This run uses the IHP SG13G2 PDK with a modified .lib file. The gates' delay, capacitance and power values were changed, so the results differ from those of the original IHP SG13G2. The other PDK files (.lef, .gds, wire RC) are unchanged.

`src/rtl/hazard_scoreboard.sv`:
```
`default_nettype none
// ============================================================================
// Module   : hazard_scoreboard
// Brief    : Pipeline stall/flush/forward control with mul/div scoreboard
//            (built only when HAZARD_MD_EN is defined) and syscall drain FSM.
// Revision : 1.0
// ============================================================================
module hazard_scoreboard #(
  parameter int REG_W  = 5,
  parameter int MD_LAT = 4,
  parameter int CNT_W  = 4
) (
  input  logic             clk,
  input  logic             rst_n,
  input  logic             sig_branch_d,
  input  logic             sig_jal_d,
  input  logic             sig_syscall_d,
  input  logic             sig_md_d,
  input  logic             sig_reg_write_d,
  input  logic [REG_W-1:0] rs_d,
  input  logic [REG_W-1:0] rt_d,
  input  logic [REG_W-1:0] write_reg_d,
  input  logic [REG_W-1:0] rs_e,
  input  logic [REG_W-1:0] rt_e,
  input  logic [REG_W-1:0] write_reg_e,
  input  logic [REG_W-1:0] write_reg_m,
  input  logic [REG_W-1:0] write_reg_w,
  input  logic             sig_reg_write_e,
  input  logic             sig_reg_write_m,
  input  logic             sig_reg_write_w,
  input  logic             sig_mem_to_reg_e,
  input  logic             sig_mem_to_reg_m,
  input  logic             md_start_e,
  input  logic [REG_W-1:0] md_dest_e,
  output logic             stall_f,
  output logic             stall_d,
  output logic             flush_e,
  output logic             forward_a_d,
  output logic             forward_b_d,
  output logic [1:0]       forward_a_e,
  output logic [1:0]       forward_b_e,
  output logic             md_busy,
  output logic             md_wb_valid,
  output logic [REG_W-1:0] md_wb_reg
);

  localparam logic [1:0] c_ST_IDLE  = 2'd0;
  localparam logic [1:0] c_ST_DRAIN = 2'd1;
  localparam logic [1:0] c_ST_GO    = 2'd2;

  logic       w_load_use, w_branch_stall, w_jal_stall, w_md_stall, w_sys_stall;
  logic       w_stall_other, w_pipe_busy, w_md_drain;
  logic       r_jal_seen;
  logic [1:0] r_state, w_state_nxt;

  always_comb begin
    forward_a_e = 2'b00;
    forward_b_e = 2'b00;
    if (rs_e != '0 && sig_reg_write_m && rs_e == write_reg_m)      forward_a_e = 2'b10;
    else if (rs_e != '0 && sig_reg_write_w && rs_e == write_reg_w) forward_a_e = 2'b01;
    if (rt_e != '0 && sig_reg_write_m && rt_e == write_reg_m)      forward_b_e = 2'b10;
    else if (rt_e != '0 && sig_reg_write_w && rt_e == write_reg_w) forward_b_e = 2'b01;
  end

  assign forward_a_d = (rs_d != '0) && (rs_d == write_reg_m) && sig_reg_write_m;
  assign forward_b_d = (rt_d != '0) && (rt_d == write_reg_m) && sig_reg_write_m;

  assign w_load_use = sig_mem_to_reg_e && (write_reg_e != '0) &&
                      ((write_reg_e == rs_d) || (write_reg_e == rt_d));

  assign w_branch_stall = sig_branch_d && (
      (sig_reg_write_e && (write_reg_e != '0) &&
       ((write_reg_e == rs_d) || (write_reg_e == rt_d))) ||
      (sig_mem_to_reg_m && (write_reg_m != '0) &&
       ((write_reg_m == rs_d) || (write_reg_m == rt_d))));

`ifdef HAZARD_MD_EN
  logic [2**REG_W-1:0] r_pend, w_pend_nxt;
  logic [CNT_W-1:0]    r_cnt;
  logic [REG_W-1:0]    r_md_dest;
  logic                w_md_load, w_md_done;

  // A start while a mul/div is already in flight is ignored entirely.
  assign w_md_load = md_start_e && (r_cnt == '0);
  assign w_md_done = (r_cnt == CNT_W'(1));

  always_comb begin
    w_pend_nxt = r_pend;
    if (w_md_done) w_pend_nxt[r_md_dest] = 1'b0;
    if (w_md_load && md_dest_e != '0) w_pend_nxt[md_dest_e] = 1'b1;
    w_pend_nxt[0] = 1'b0;
  end

  always_ff @(posedge clk or negedge rst_n) begin
    if (!rst_n) begin
      r_pend    <= '0;
      r_cnt     <= '0;
      r_md_dest <= '0;
    end else begin
      r_pend <= w_pend_nxt;
      if (w_md_load) begin
        r_cnt     <= CNT_W'(MD_LAT);
        r_md_dest <= md_dest_e;
      end else if (r_cnt != '0) begin
        r_cnt <= r_cnt - CNT_W'(1);
      end
    end
  end

  assign md_busy     = (r_cnt != '0);
  assign md_wb_valid = w_md_done;
  assign md_wb_reg   = w_md_done ? r_md_dest : '0;
  assign w_md_drain  = md_busy;

  assign w_md_stall = r_pend[rs_d] || r_pend[rt_d] ||
                      (r_pend[write_reg_d] && sig_reg_write_d) ||
                      (w_md_load && (md_dest_e != '0) &&
                       ((md_dest_e == rs_d) || (md_dest_e == rt_d) ||
                        (md_dest_e == write_reg_d))) ||
                      (sig_md_d && md_busy && !md_wb_valid);
`else
  logic w_unused_md;
  assign w_unused_md = ^{md_start_e, md_dest_e, sig_md_d, sig_reg_write_d, write_reg_d};
  assign md_busy     = 1'b0;
  assign md_wb_valid = 1'b0;
  assign md_wb_reg   = '0;
  assign w_md_drain  = 1'b0;
  assign w_md_stall  = 1'b0;
`endif

  assign w_pipe_busy = sig_reg_write_e || sig_reg_write_m || sig_reg_write_w || w_md_drain;

  // DRAIN stalls unconditionally, so entering it costs at least one cycle.
  always_comb begin
    w_state_nxt = r_state;
    w_sys_stall = 1'b0;
    case (r_state)
      c_ST_IDLE: begin
        if (sig_syscall_d && w_pipe_busy) begin
          w_sys_stall = 1'b1;
          w_state_nxt = c_ST_DRAIN;
        end
      end
      c_ST_DRAIN: begin
        w_sys_stall = 1'b1;
        if (!w_pipe_busy) w_state_nxt = c_ST_GO;
      end
      c_ST_GO:  w_state_nxt = c_ST_IDLE;
      default:  w_state_nxt = c_ST_IDLE;
    endcase
  end

  assign w_stall_other = w_load_use || w_branch_stall || w_md_stall || w_sys_stall;
  assign w_jal_stall   = sig_jal_d && !r_jal_seen;

  always_ff @(posedge clk or negedge rst_n) begin
    if (!rst_n) begin
      r_state    <= c_ST_IDLE;
      r_jal_seen <= 1'b0;
    end else begin
      r_state    <= w_state_nxt;
      r_jal_seen <= sig_jal_d && !w_stall_other;
    end
  end

  assign stall_f = rst_n && (w_stall_other || w_jal_stall);
  assign stall_d = stall_f;
  assign flush_e = stall_f;

endmodule
`default_nettype wire

```
`config.mk`:
```
export PLATFORM = ihp-sg13g2
export DESIGN_NAME = hazard_scoreboard
export DESIGN_NICKNAME = d
export VERILOG_FILES = /design/src/rtl/hazard_scoreboard.sv
export SDC_FILE = /design/constraint.sdc
export NUM_CORES = 1
export LEC_CHECK = 0
export CELL_PAD_IN_SITES_DETAIL_PLACEMENT = 2
export CELL_PAD_IN_SITES_GLOBAL_PLACEMENT = 2
export CORE_MARGIN = 35
export CORE_UTILIZATION = 29
export DETAILED_ROUTE_END_ITERATION = 16
export DONT_BUFFER_PORTS = 1
export LIB_FILES = /design/modified/sg13g2_stdcell_typ_1p20V_25C.lib
export PLACE_DENSITY = 0.87
export SYNTH_ARGS = -nofsm -noshare
export SYNTH_HDL_FRONTEND = slang
export SYNTH_SLANG_ARGS = --single-unit
```
`constraint.sdc`:
```
create_clock -name clk -period 1.1 [get_ports clk]
set_input_delay 0.165 -clock clk [delete_from_list [all_inputs] [get_ports clk]]
set_output_delay 0.165 -clock clk [all_outputs]
set_load 0.02 [all_outputs]
```
`ihp-sg13g2_excerpts/config.mk`:
```
# Excerpt of ihp-sg13g2/config.mk
# A value set with ?= is a default, which the design's own settings replace.
export DONT_USE_CELLS += \
sg13g2_lgcp_1 \
sg13g2_sighold \
sg13g2_slgcp_1 \
sg13g2_dfrbp_2
export IO_PLACER_V ?= Metal2
export IO_PLACER_H ?= Metal3
export MIN_ROUTING_LAYER    ?= Metal2
export MAX_ROUTING_LAYER    ?= Metal5
```
`ihp-sg13g2_excerpts/tech.lef`:
```
# Excerpt of ihp-sg13g2/lef/sg13g2_tech.lef
LAYER Metal2
  TYPE ROUTING ;
  DIRECTION VERTICAL ;
  PITCH 0.48 ;
  WIDTH 0.20 ;
END Metal2
LAYER Metal3
  TYPE ROUTING ;
  DIRECTION HORIZONTAL ;
  PITCH 0.42 ;
  WIDTH 0.20 ;
END Metal3
LAYER Metal4
  TYPE ROUTING ;
  DIRECTION VERTICAL ;
  PITCH 0.48 ;
  WIDTH 0.20 ;
END Metal4
LAYER Metal5
  TYPE ROUTING ;
  DIRECTION HORIZONTAL ;
  PITCH 0.42 ;
  WIDTH 0.20 ;
END Metal5
# Excerpt of ihp-sg13g2/lef/sg13g2_stdcell.lef
SITE CoreSite
  CLASS CORE ;
  SIZE 0.48 BY 3.78 ;
END CoreSite
```
`ihp-sg13g2_excerpts/setRC.tcl`:
```
# Excerpt of ihp-sg13g2/setRC.tcl
# Resistance in kohm and capacitance in pF, per um of wire. Final timing uses extracted values instead.
set_layer_rc -layer Metal2 -resistance 2.53519E-03 -capacitance 1.69121E-04
set_layer_rc -layer Metal3 -resistance 1.54329E-03 -capacitance 1.82832E-04
set_layer_rc -layer Metal4 -resistance 6.31424E-04 -capacitance 1.66454E-04
set_layer_rc -layer Metal5 -resistance 6.84051E-04 -capacitance 8.57431E-05
set_wire_rc -signal -resistance 2.07259E-03 -capacitance 1.73072E-04
set_wire_rc -clock -resistance 2.48603E-03 -capacitance 1.44812E-04
```
`ihp-sg13g2_excerpts/modified/cells.lib`:
```
/* Modified .lib (not the original IHP SG13G2 values) */
/* Excerpt of the modified library that the flow read. It holds, for a selection of cell families,
   the type with the most instances after synthesis. Some cells of the worst setup path after layout
   are included. Delay tables are given for some arcs of that path, cut to the rows and columns near
   its slews and loads. Of an arc's conditions, only those that set its delay on the path are kept.
   Further tables are examples, with their first few index points only. Everything else is left out.
   */
/* /design/modified/sg13g2_stdcell_typ_1p20V_25C.lib (modified) */
library (sg13g2_stdcell_typ_1p20V_25C) {
  delay_model : table_lookup;
  capacitive_load_unit (1,pf);
  leakage_power_unit : "1pW";
  time_unit : "1ns";
  voltage_unit : "1V";
  nom_voltage : 1.2;
  power_lut_template (POWER_7x7ds1) {
    variable_1 : input_transition_time;
    variable_2 : total_output_net_capacitance;
  }
  lu_table_template (TIMING_DELAY_7x7ds1) {
    variable_1 : input_net_transition;
    variable_2 : total_output_net_capacitance;
  }
  power_lut_template (passive_POWER_7x1ds1) {
    variable_1 : input_transition_time;
  }
  cell (sg13g2_a21oi_1) {
    area : 9.072;
    cell_leakage_power : 169.426;
    pin (Y) {
      direction : "output";
      function : "!((A1*A2)+B1)";
      max_capacitance : 0.3;
    }
    pin (A1) {
      direction : "input";
      capacitance : 0.00349615;
    }
    pin (A2) {
      direction : "input";
      capacitance : 0.00353741;
    }
    pin (B1) {
      direction : "input";
      capacitance : 0.00333882;
    }
  }
  cell (sg13g2_a21oi_2) {
    area : 14.5152;
    pin (Y) {
      direction : "output";
      function : "!((A1*A2)+B1)";
      max_capacitance : 0.6;
      timing () {
        related_pin : "A1";
        timing_sense : negative_unate;
        timing_type : combinational;
        cell_rise (TIMING_DELAY_7x7ds1) {
          index_1 ("0.0186, 0.0966");
          index_2 ("0.001, 0.0468, 0.078");
          values ( \
            "0.0610456, 0.255284, 0.384673", \
            "0.096236, 0.301577, 0.431624" \
          );
        }
      }
    }
    pin (A1) {
      direction : "input";
      capacitance : 0.00674313;
    }
    pin (A2) {
      direction : "input";
      capacitance : 0.00705312;
    }
    pin (B1) {
      direction : "input";
      capacitance : 0.00654253;
    }
  }
  cell (sg13g2_a221oi_1) {
    area : 14.5152;
    pin (Y) {
      direction : "output";
      function : "!((A1*A2)+(B1*B2)+C1)";
      max_capacitance : 0.3;
      timing () {
        related_pin : "A2";
        timing_sense : negative_unate;
        timing_type : combinational;
        when : "(A1 * B1 * !B2 * !C1)";
        cell_rise (TIMING_DELAY_7x7ds1) {
          index_1 ("0.0186, 0.0966");
          index_2 ("0.001, 0.0234");
          values ( \
            "0.169628, 0.455139", \
            "0.21291, 0.500218" \
          );
        }
      }
    }
    pin (A1) {
      direction : "input";
      capacitance : 0.0034412;
    }
    pin (A2) {
      direction : "input";
      capacitance : 0.00348287;
    }
    pin (B1) {
      direction : "input";
      capacitance : 0.00339245;
    }
    pin (B2) {
      direction : "input";
      capacitance : 0.00350388;
    }
    pin (C1) {
      direction : "input";
      capacitance : 0.00331284;
    }
  }
  cell (sg13g2_and2_1) {
    area : 9.072;
    cell_leakage_power : 165.132;
    pin (X) {
      direction : "output";
      function : "(A*B)";
      max_capacitance : 0.3;
      timing () {
        related_pin : "A";
        timing_sense : positive_unate;
        timing_type : combinational;
        cell_rise (TIMING_DELAY_7x7ds1) {
          index_1 ("0.0186, 0.0966");
          index_2 ("0.001, 0.0234, 0.039");
          values ( \
            "0.0669605, 0.136433, 0.180573", \
            "0.0994721, 0.169927, 0.213991" \
          );
        }
      }
    }
    pin (A) {
      direction : "input";
      capacitance : 0.0032799;
    }
    pin (B) {
      direction : "input";
      capacitance : 0.00327159;
    }
  }
  cell (sg13g2_buf_1) {
    area : 7.2576;
    cell_leakage_power : 199.674;
    pin (X) {
      direction : "output";
      function : "A";
      max_capacitance : 0.3;
    }
    pin (A) {
      direction : "input";
      capacitance : 0.00203705;
    }
  }
  cell (sg13g2_buf_8) {
    area : 23.5872;
    pin (X) {
      direction : "output";
      function : "A";
      max_capacitance : 2.4;
      timing () {
        related_pin : "A";
        timing_sense : positive_unate;
        timing_type : combinational;
        cell_rise (TIMING_DELAY_7x7ds1) {
          index_1 ("0.0186, 0.0966, 0.174");
          index_2 ("0.001, 0.1872");
          values ( \
            "0.0653684, 0.150592", \
            "0.109604, 0.196203", \
            "0.138383, 0.22728" \
          );
        }
      }
    }
    pin (A) {
      direction : "input";
      capacitance : 0.0077092;
    }
  }
  cell (sg13g2_dfrbpq_1) {
    area : 48.9888;
    cell_leakage_power : 1245.66;
    pin (Q) {
      direction : "output";
      function : "IQ";
      max_capacitance : 0.3;
      timing () {
        related_pin : "CLK";
        timing_sense : non_unate;
        timing_type : rising_edge;
        cell_rise (TIMING_DELAY_7x7ds1) {
          index_1 ("0.0186, 0.0966, 0.174");
          index_2 ("0.001, 0.0234, 0.039");
          values ( \
            "0.168817, 0.23928, 0.286062", \
            "0.209394, 0.280478, 0.327385", \
            "0.237116, 0.30807, 0.354965" \
          );
        }
      }
    }
    pin (CLK) {
      direction : "input";
      capacitance : 0.00360058;
      internal_power () {
        rise_power (passive_POWER_7x1ds1) {
          index_1 ("0.0186, 0.0966, 0.174");
          values ( \
            "0.0104945, 0.0101275, 0.0101526" \
          );
        }
      }
    }
    pin (D) {
      direction : "input";
      capacitance : 0.00184551;
    }
    pin (RESET_B) {
      direction : "input";
      capacitance : 0.00661266;
    }
    ff (IQ,IQN) {
      clear : "RESET_B'";
      clocked_on : "CLK";
      next_state : "D";
    }
  }
  cell (sg13g2_inv_1) {
    area : 5.4432;
    cell_leakage_power : 103.955;
    pin (Y) {
      direction : "output";
      function : "!(A)";
      max_capacitance : 0.3;
      timing () {
        related_pin : "A";
        timing_sense : negative_unate;
        timing_type : combinational;
        cell_rise (TIMING_DELAY_7x7ds1) {
          index_1 ("0.0186, 0.0966, 0.174");
          index_2 ("0.001, 0.0234, 0.039");
          values ( \
            "0.0277623, 0.114611, 0.172985", \
            "0.0537751, 0.171962, 0.232662", \
            "0.0667701, 0.217391, 0.28517" \
          );
        }
      }
    }
    pin (A) {
      direction : "input";
      capacitance : 0.00332624;
    }
  }
  cell (sg13g2_nand3_1) {
    area : 9.072;
    cell_leakage_power : 162.164;
    pin (Y) {
      direction : "output";
      function : "!(A*B*C)";
      max_capacitance : 0.3;
      timing () {
        related_pin : "A";
        timing_sense : negative_unate;
        timing_type : combinational;
        cell_fall (TIMING_DELAY_7x7ds1) {
          index_1 ("0.0186, 0.0966, 0.174");
          index_2 ("0.001, 0.0234, 0.039");
          values ( \
            "0.0426117, 0.174836, 0.265107", \
            "0.067338, 0.210569, 0.301354", \
            "0.0830642, 0.244759, 0.337341" \
          );
        }
      }
    }
    pin (A) {
      direction : "input";
      capacitance : 0.00313895;
    }
    pin (B) {
      direction : "input";
      capacitance : 0.00328034;
    }
    pin (C) {
      direction : "input";
      capacitance : 0.0032473;
    }
  }
  cell (sg13g2_nor3_1) {
    area : 9.072;
    pin (Y) {
      direction : "output";
      function : "!(A+B+C)";
      max_capacitance : 0.3;
      timing () {
        related_pin : "A";
        timing_sense : negative_unate;
        timing_type : combinational;
        cell_rise (TIMING_DELAY_7x7ds1) {
          index_1 ("0.0186, 0.0966");
          index_2 ("0.001, 0.0234");
          values ( \
            "0.0644839, 0.231506", \
            "0.0859656, 0.254507" \
          );
        }
        cell_fall (TIMING_DELAY_7x7ds1) {
          index_1 ("0.0966, 0.174");
          index_2 ("0.001, 0.0234, 0.039");
          values ( \
            "0.0495648, 0.105565, 0.135644", \
            "0.0650845, 0.135899, 0.170817" \
          );
        }
      }
    }
    pin (A) {
      direction : "input";
      capacitance : 0.00316153;
    }
    pin (B) {
      direction : "input";
      capacitance : 0.00317337;
    }
    pin (C) {
      direction : "input";
      capacitance : 0.0030437;
    }
  }
  cell (sg13g2_nor4_1) {
    area : 10.8864;
    cell_leakage_power : 152.636;
    pin (Y) {
      direction : "output";
      function : "!(A+B+C+D)";
      max_capacitance : 0.3;
      internal_power () {
        related_pin : "D";
        rise_power (POWER_7x7ds1) {
          index_1 ("0.0186, 0.0966");
          index_2 ("0.001, 0.0234");
          values ( \
            "0.00352285, 0.00382286", \
            "0.00335764, 0.0035968" \
          );
        }
      }
    }
    pin (A) {
      direction : "input";
      capacitance : 0.00313609;
    }
    pin (B) {
      direction : "input";
      capacitance : 0.00315315;
    }
    pin (C) {
      direction : "input";
      capacitance : 0.00312095;
    }
    pin (D) {
      direction : "input";
      capacitance : 0.00297422;
    }
  }
  cell (sg13g2_o21ai_1) {
    area : 9.072;
    cell_leakage_power : 311.534;
    pin (Y) {
      direction : "output";
      function : "!((A1+A2)*B1)";
      max_capacitance : 0.3;
      timing () {
        related_pin : "A1";
        timing_sense : negative_unate;
        timing_type : combinational;
        cell_rise (TIMING_DELAY_7x7ds1) {
          index_1 ("0.0186, 0.0966");
          index_2 ("0.001, 0.0234");
          values ( \
            "0.0661731, 0.221391", \
            "0.0943948, 0.253472" \
          );
        }
      }
    }
    pin (A1) {
      direction : "input";
      capacitance : 0.00300068;
    }
    pin (A2) {
      direction : "input";
      capacitance : 0.00297313;
    }
    pin (B1) {
      direction : "input";
      capacitance : 0.00285657;
    }
  }
  cell (sg13g2_or4_2) {
    area : 16.3296;
    cell_leakage_power : 217.709;
    pin (X) {
      direction : "output";
      function : "(A+B+C+D)";
      max_capacitance : 0.6;
      timing () {
        related_pin : "A";
        timing_sense : positive_unate;
        timing_type : combinational;
        cell_rise (TIMING_DELAY_7x7ds1) {
          index_1 ("0.0186, 0.0966, 0.174");
          index_2 ("0.001, 0.0468, 0.078");
          values ( \
            "0.111909, 0.220805, 0.284678", \
            "0.177263, 0.286518, 0.350338", \
            "0.224837, 0.336686, 0.400092" \
          );
        }
      }
    }
    pin (A) {
      direction : "input";
      capacitance : 0.00336398;
    }
    pin (B) {
      direction : "input";
      capacitance : 0.00326862;
    }
    pin (C) {
      direction : "input";
      capacitance : 0.00322719;
    }
    pin (D) {
      direction : "input";
      capacitance : 0.00311526;
    }
  }
  cell (sg13g2_tielo) {
    area : 7.2576;
    cell_leakage_power : 91.9783;
    pin (L_LO) {
      direction : "output";
      function : "0";
    }
  }
  cell (sg13g2_xnor2_1) {
    area : 14.5152;
    cell_leakage_power : 259.04;
    pin (Y) {
      direction : "output";
      function : "!(A^B)";
      max_capacitance : 0.3;
      internal_power () {
        related_pin : "B";
        rise_power (POWER_7x7ds1) {
          index_1 ("0.0186, 0.0966");
          index_2 ("0.001, 0.0234");
          values ( \
            "0.00604554, 0.00602042", \
            "0.00578928, 0.00590909" \
          );
        }
      }
    }
    pin (A) {
      direction : "input";
      capacitance : 0.0062964;
    }
    pin (B) {
      direction : "input";
      capacitance : 0.00569891;
    }
  }
  cell (sg13g2_xor2_1) {
    area : 14.5152;
    pin (X) {
      direction : "output";
      function : "(A^B)";
      max_capacitance : 0.3;
      timing () {
        related_pin : "A";
        timing_sense : positive_unate;
        timing_type : combinational;
        when : "!B";
        cell_fall (TIMING_DELAY_7x7ds1) {
          index_1 ("0.0186, 0.0966");
          index_2 ("0.001, 0.0234");
          values ( \
            "0.107818, 0.183504", \
            "0.143396, 0.220329" \
          );
        }
      }
    }
    pin (A) {
      direction : "input";
      capacitance : 0.0064347;
    }
    pin (B) {
      direction : "input";
      capacitance : 0.00575188;
    }
  }
}
```
# results with the modified .lib
======== Yosys cells after proc, flatten, opt, wreduce, memory -nomap -nowiden ========
Index checks and enable logic that the tools add are counted.
cells by class
  mux-type cells .......................... 9
  reductions and logical operators ........ 41
  equality and inequality tests ........... 13
operators with widths
  operator              number
  $eq A5 B5 Y1          10
  $reduce_bool A5 Y1    6
  $logic_and A1 B1 Y1   23
  $logic_or A1 B1 Y1    8
  $mux W2               4
  $ne A2 B2 Y1 const B  2
  $pmux W2 S2           1
  $mux W1               3
  $eq A2 B1 Y1 const B  1
  $logic_not A1 Y1      2
  $logic_not A2 Y1      1
  $pmux W1 S2           1
  $reduce_and A2 Y1     1
storage, ports and cells
  register bits after elaboration ......... 3
  bits of input ports ..................... 58
  word-level logic and storage cells ...... 65

======== Depth between registers and ports, before layout ========
  depth in word-level cells ............... 9
  gate-level depth with buffers ........... 8
  gate-level depth less buffers ........... 6

======== Worst setup path after synthesis ========
Ideal clock, no wire load.
  kind .................................... input-to-output
  start point ............................. input rs_d[0]
  end point ............................... output stall_d
  stages .................................. 7
  slack ................................... -0.302 ns
  arrival time ............................ 1.237 ns
  data required time ...................... 0.935 ns
  path through ............................ xor2_1 > nor3_1 > nand3_1 > a221oi_1 > nor3_1 > a21oi_1 > buf_1
between the ends
  cells in the longest elaborated chain, start to end .. 9
  elaborated cells on any way between the ends .. 13
  those cells by class .................... eq/ne: 2; reduce/logical: 11
ends and longest elaborated chain
  element                                 line        text
  start: declaration                      20          input logic [REG_W-1:0] rs_d,
  $eq A5 B5 Y1 (on tied branches)         69, 73, 75
  $logic_or A1 B1 Y1 (on tied branches)   69, 73, 75
  $logic_and A1 B1 Y1 (on tied branches)  72, 74
  $logic_or A1 B1 Y1                      73          ((write_reg_e == rs_d) || (write_reg_e == rt_d))) ||
  $logic_and A1 B1 Y1                     71          assign w_branch_stall = sig_branch_d && (
  $logic_or A1 B1 Y1 * (2 in a row)       153         assign w_stall_other = w_load_use || w_branch_stall || w_md_stall || w_sys_stall;
  $logic_or A1 B1 Y1 *                    166         assign stall_f = rst_n && (w_stall_other || w_jal_stall);
  $logic_and A1 B1 Y1 *                   166
  end: declaration                        36          output logic stall_d,
Every way passes the cells marked *; elsewhere a longest branch is shown, timed or not.

======== Final worst setup path ========
  start point ............................. input rs_d[0]
  end point ............................... output flush_e
between the ends
  cells in the longest elaborated chain, start to end .. 9
  elaborated cells on any way between the ends .. 13
  those cells by class .................... eq/ne: 2; reduce/logical: 11
ends and longest elaborated chain
  element                                 line        text
  $eq A5 B5 Y1 (on tied branches)         69, 73, 75
  $logic_or A1 B1 Y1 (on tied branches)   69, 73, 75
  $logic_and A1 B1 Y1 (on tied branches)  72, 74
  $logic_or A1 B1 Y1                      73
  $logic_and A1 B1 Y1                     71
  $logic_or A1 B1 Y1 * (2 in a row)       153
  $logic_or A1 B1 Y1 *                    166
  $logic_and A1 B1 Y1 *                   166
  end: declaration                        37          output logic flush_e,
Marks and branches as above.

======== Cells and area after synthesis, for the excerpt's cell types ========
cells by type
  cell             number  total area (um2)
  xnor2_1          24      348.4
  xor2_1           16      232.2
  buf_1            9       65.3
  nor4_1           8       87.1
  nand3_1          5       45.4
  nor3_1           5       45.4
  a21oi_1          4       36.3
  dfrbpq_1         3       147.0
  buf_8            3       70.8
  inv_1            3       16.3
  and2_1           2       18.1
  o21ai_1          2       18.1
  or4_2            1       16.3
  a221oi_1         1       14.5
  tielo            1       7.3
  other types (9)  19      188.7
  all cells        106     1357.2

======== Slew, load and delay along the final worst setup path ========
Loads are pin plus wire capacitance. Wire resistance can move a delay away from a plain table lookup.
start of the path
  kind .................................... input-to-output
  input arrival ........................... 0.1650 ns
arcs
  cell      timing arc  edges         wire delay to the input (ns)  slew at the input (ns)  fanout  load (pF)  cell delay (ns)
  xor2_1    A to X      fall to fall  0.0003                        0.0006                  1       0.0050     0.1131
  nor3_1    A to Y      fall to rise  0.0000                        0.0571                  1       0.0046     0.1023
  nand3_1   A to Y      rise to fall  0.0000                        0.0828                  1       0.0047     0.0862
  a221oi_1  A2 to Y     fall to rise  0.0000                        0.0691                  1       0.0037     0.2326
  nor3_1    A to Y      rise to fall  0.0000                        0.1648                  2       0.0129     0.0997
  a21oi_2   A1 to Y     fall to rise  0.0002                        0.0666                  1       0.0086     0.1160
  buf_8     A to X      rise to rise  0.0001                        0.0905                  3       0.0642     0.1347
at the end point
  arrival time ............................ 1.0519 ns
  data required time ...................... 0.9350 ns
  slack ................................... -0.1169 ns

# results with the modified .lib
==> metrics <==
status finished, violations left; failing checks setup timing; slew margin rel. 0.925; maximum buffer depth of the clock tree 2; initial antenna violation count 0; postcts setup bufs 0; max-fanout violation count 0; DRT antenna net count 0; CP startpoint kind primary input; post-cts gate resize count 0; Root Buffer buf_2; type of the worst min-delay path primary input to flop; Worst Setup End Kind output port; total negative slack -0.351 ns; CTS tree built; final setup fails 3; YS warnings 1; largest net degree at the start of global routing 6; CORE AREA around 4400 µm²; Pre-Repair DR Iteration Count 4; Post-Syn Area 1360 µm²; vias in the first global route 750; library cells used by synthesis 24; largest family of logic cells by synthesized area XOR/XNOR gates; Sequential Power Share 0.406; total power approximately 380 µW; Die ar. ~19000 µm²; GRT Metal2 Usage 0.0894; post-synthesis mux area share 0; max-cap viol count 0; Placer Congestion 0.527; pwr dens roughly 270 nW/µm²; Final Instance Area around 1400 µm²; Int Pwr about 270 µW; Worst IR Drop VDD around 880 µV; Compound-Gate Fraction of Synth Area 0.0508; Leakage just under 0.3 µW; most frequent cell after synthesis xnor2_1; I/O pin total 74; Post-Synthesis Cells about 110; H-tree levels 1; Total Routing Usage GR 0.0343; num tapcells 0; main area contributors after synthesis xnor2_1 (26%), xor2_1 (17%), dfrbpq_1 (11%); clock power share 0.244; WP data arrival 1.05 ns; Final Util 0.316; detail-routed via count per cell approximately 6.0; type of the worst setup path primary input to output port; simple-gate area share of the yosys netlist 0.274; Synth area leader xnor2_1; RSZ-0062 raised after global routing true; f_max 0.822 GHz; NetSw about 110 µW; CP required approximately 0.94 ns; area share of xor/xnor cells in the synthesized design 0.428; layout cell share with drive strength beyond 1 0.0811; Area after DPL between 1000 and 1500 µm²; share of the synthesized area in the top cell type 0.257; DR iter-0 viols 30; number of CTS-inserted buffers 3; Fin Clk Skew 0.000503 ns; max-slew violations 0; Area Growth Syn to Fin 2.14%; Tcrit/Tclk final 1.11; GR Metal3 Demand/Resource 0.0514; routed wire length roughly 5 mm; synthesized area per cell 12.8 µm²; number of I/O port buffers 0; Sink Count 3; Fillers around 330; via count 670; num rows 17; Slew @ Worst Pin around 0.19 ns; Top FF cell, synth dfrbpq_1; Die Y 138 µm; ant diodes 0; starting density of the core 0.310; PnR worst setup slack -0.117 ns; Seq cells post-synth 3; Placed Cells ~110; final hold vios 0; GR Layer Usage Metal4 0.000229; DR WL/cell 45.2 µm; critical path fanouts, max 3; Post-route DRC 0; hpwl dp roughly 4.7 mm; clock latency on the worst-skew pair around 0.16 ns; busiest grt layer Metal2; first-pass GRT wire length ~6.8 mm; GR Overflow Total 0; Comb power frac 0.351; Die Wd 138 µm; post-layout min period ~1.2 ns; switching share of total power 0.285; layout net count 170; CTS clk-pin slew, worst paths ~0.04 ns; final cell count without fillers roughly 110; Seq/Total Area, Yosys 0.108; Synth top cells by count xnor2_1 (24), xor2_1 (16), buf_1 (9), nor4_1 (8)
==> power by group through the flow <==
stage	Clock (µW)	Combinational, µW	Sequential, µW
after floorplan	0	133	155
after CTS	94.5	133	154
after global routing	99.6	147	155
after detailed placement	0	133	156
final	92.8	133	154
after global placement	0	123	155
==> per-stage QoR <==
step / setup WS, ns / hold slack [ns]
finish: -0.117 / 0.0947
global route: -0.222 / 0.0904
CTS: -0.136 / 0.0932
detailed placement: -0.132 / 0.261
global placement: -0.137 / 0.257
floorplan: -0.167 / 0.246
==> critical path: stages <==
cell	delay [ns]
xor2_1	0.11
nor3_1	0.10
nand3_1	0.09
a221oi_1	0.23
nor3_1	0.10
a21oi_2	0.12
buf_8	0.13
==> path summary, 6_finish.rpt <==
| path | from | end | slack (ns) | depth (start not counted) |
|---|---|---|---|---|
| worst max-delay path | rs_d[0] | flush_e | -0.12 | 7 |
| worst max register to register | r_state[0]$_DFFE_PN0P_ | r_jal_seen$_DFF_PN0_ | 0.34 | 4 |
| worst min-delay path | sig_jal_d | r_jal_seen$_DFF_PN0_ | 0.09 | 1 |
| min in group asynchronous | rst_n | r_state[0]$_DFFE_PN0P_ | 0.11 | 0 |
| max in group asynchronous | rst_n | r_jal_seen$_DFF_PN0_ | 0.97 | 0 |
| worst min register to register | r_state[1]$_DFFE_PN0P_ | r_state[1]$_DFFE_PN0P_ | 0.29 | 1 |
==> sequential cells by signal (all words and copies together), names as in the netlist <==
signal and count:
r_jal_seen 1, r_state 2
==> per-layer routing <==
metal / vias to the layer above / routed length, µm / part of all wire
Metal1: 356 / - / -
Metal5: - / 0 / 0
Metal3: 2 / 2070 / 0.41
Metal4: 0 / 2 / 0.00040
Metal2: 312 / 2940 / 0.59
==> area by class of cell <==
| class | count | area (µm²) | area share |
|---|---|---|---|
| clock buffers | 4 | 41.7 | 0.0301 |
| inverters | 3 | 16.3 | 0.0118 |
| multi-input cells | 85 | 1050 | 0.757 |
| flip-flops and latches | 3 | 147 | 0.106 |
| tie cells | 7 | 50.8 | 0.0366 |
| repair buffers | 9 | 81.6 | 0.0589 |
==> timing repair <==
item                                    4_1_cts  5_1_grt
endpoints found under the hold margin         0        0
endpoints found under the setup margin        3        3
hold buffers                                  0        0
==> cells by family after synthesis <==
logic type | count (synthesis)
xor gates and xnor gates | 40
and+or+nand+nor | 38
buffers and inverters | 17
AOI/OAI and AO/OA | 7
DFF | 3
other | 1
==> cell usage in the layout (no fill, tap or decap), drive strengths merged <==
cell    count
nor4        8
nor2        4
nor3        5
or2         1
buf        13
nand3       5
or3         1
o21ai       2
dfrbpq      3
xor2       16
xnor2      24
or4         2
nor2b       2
nand2       2
nand4       4
tielo       7
a221oi      1
inv         3
a21oi       4
and2        2
nand2b      2
(Power assumes the default switching activity.)
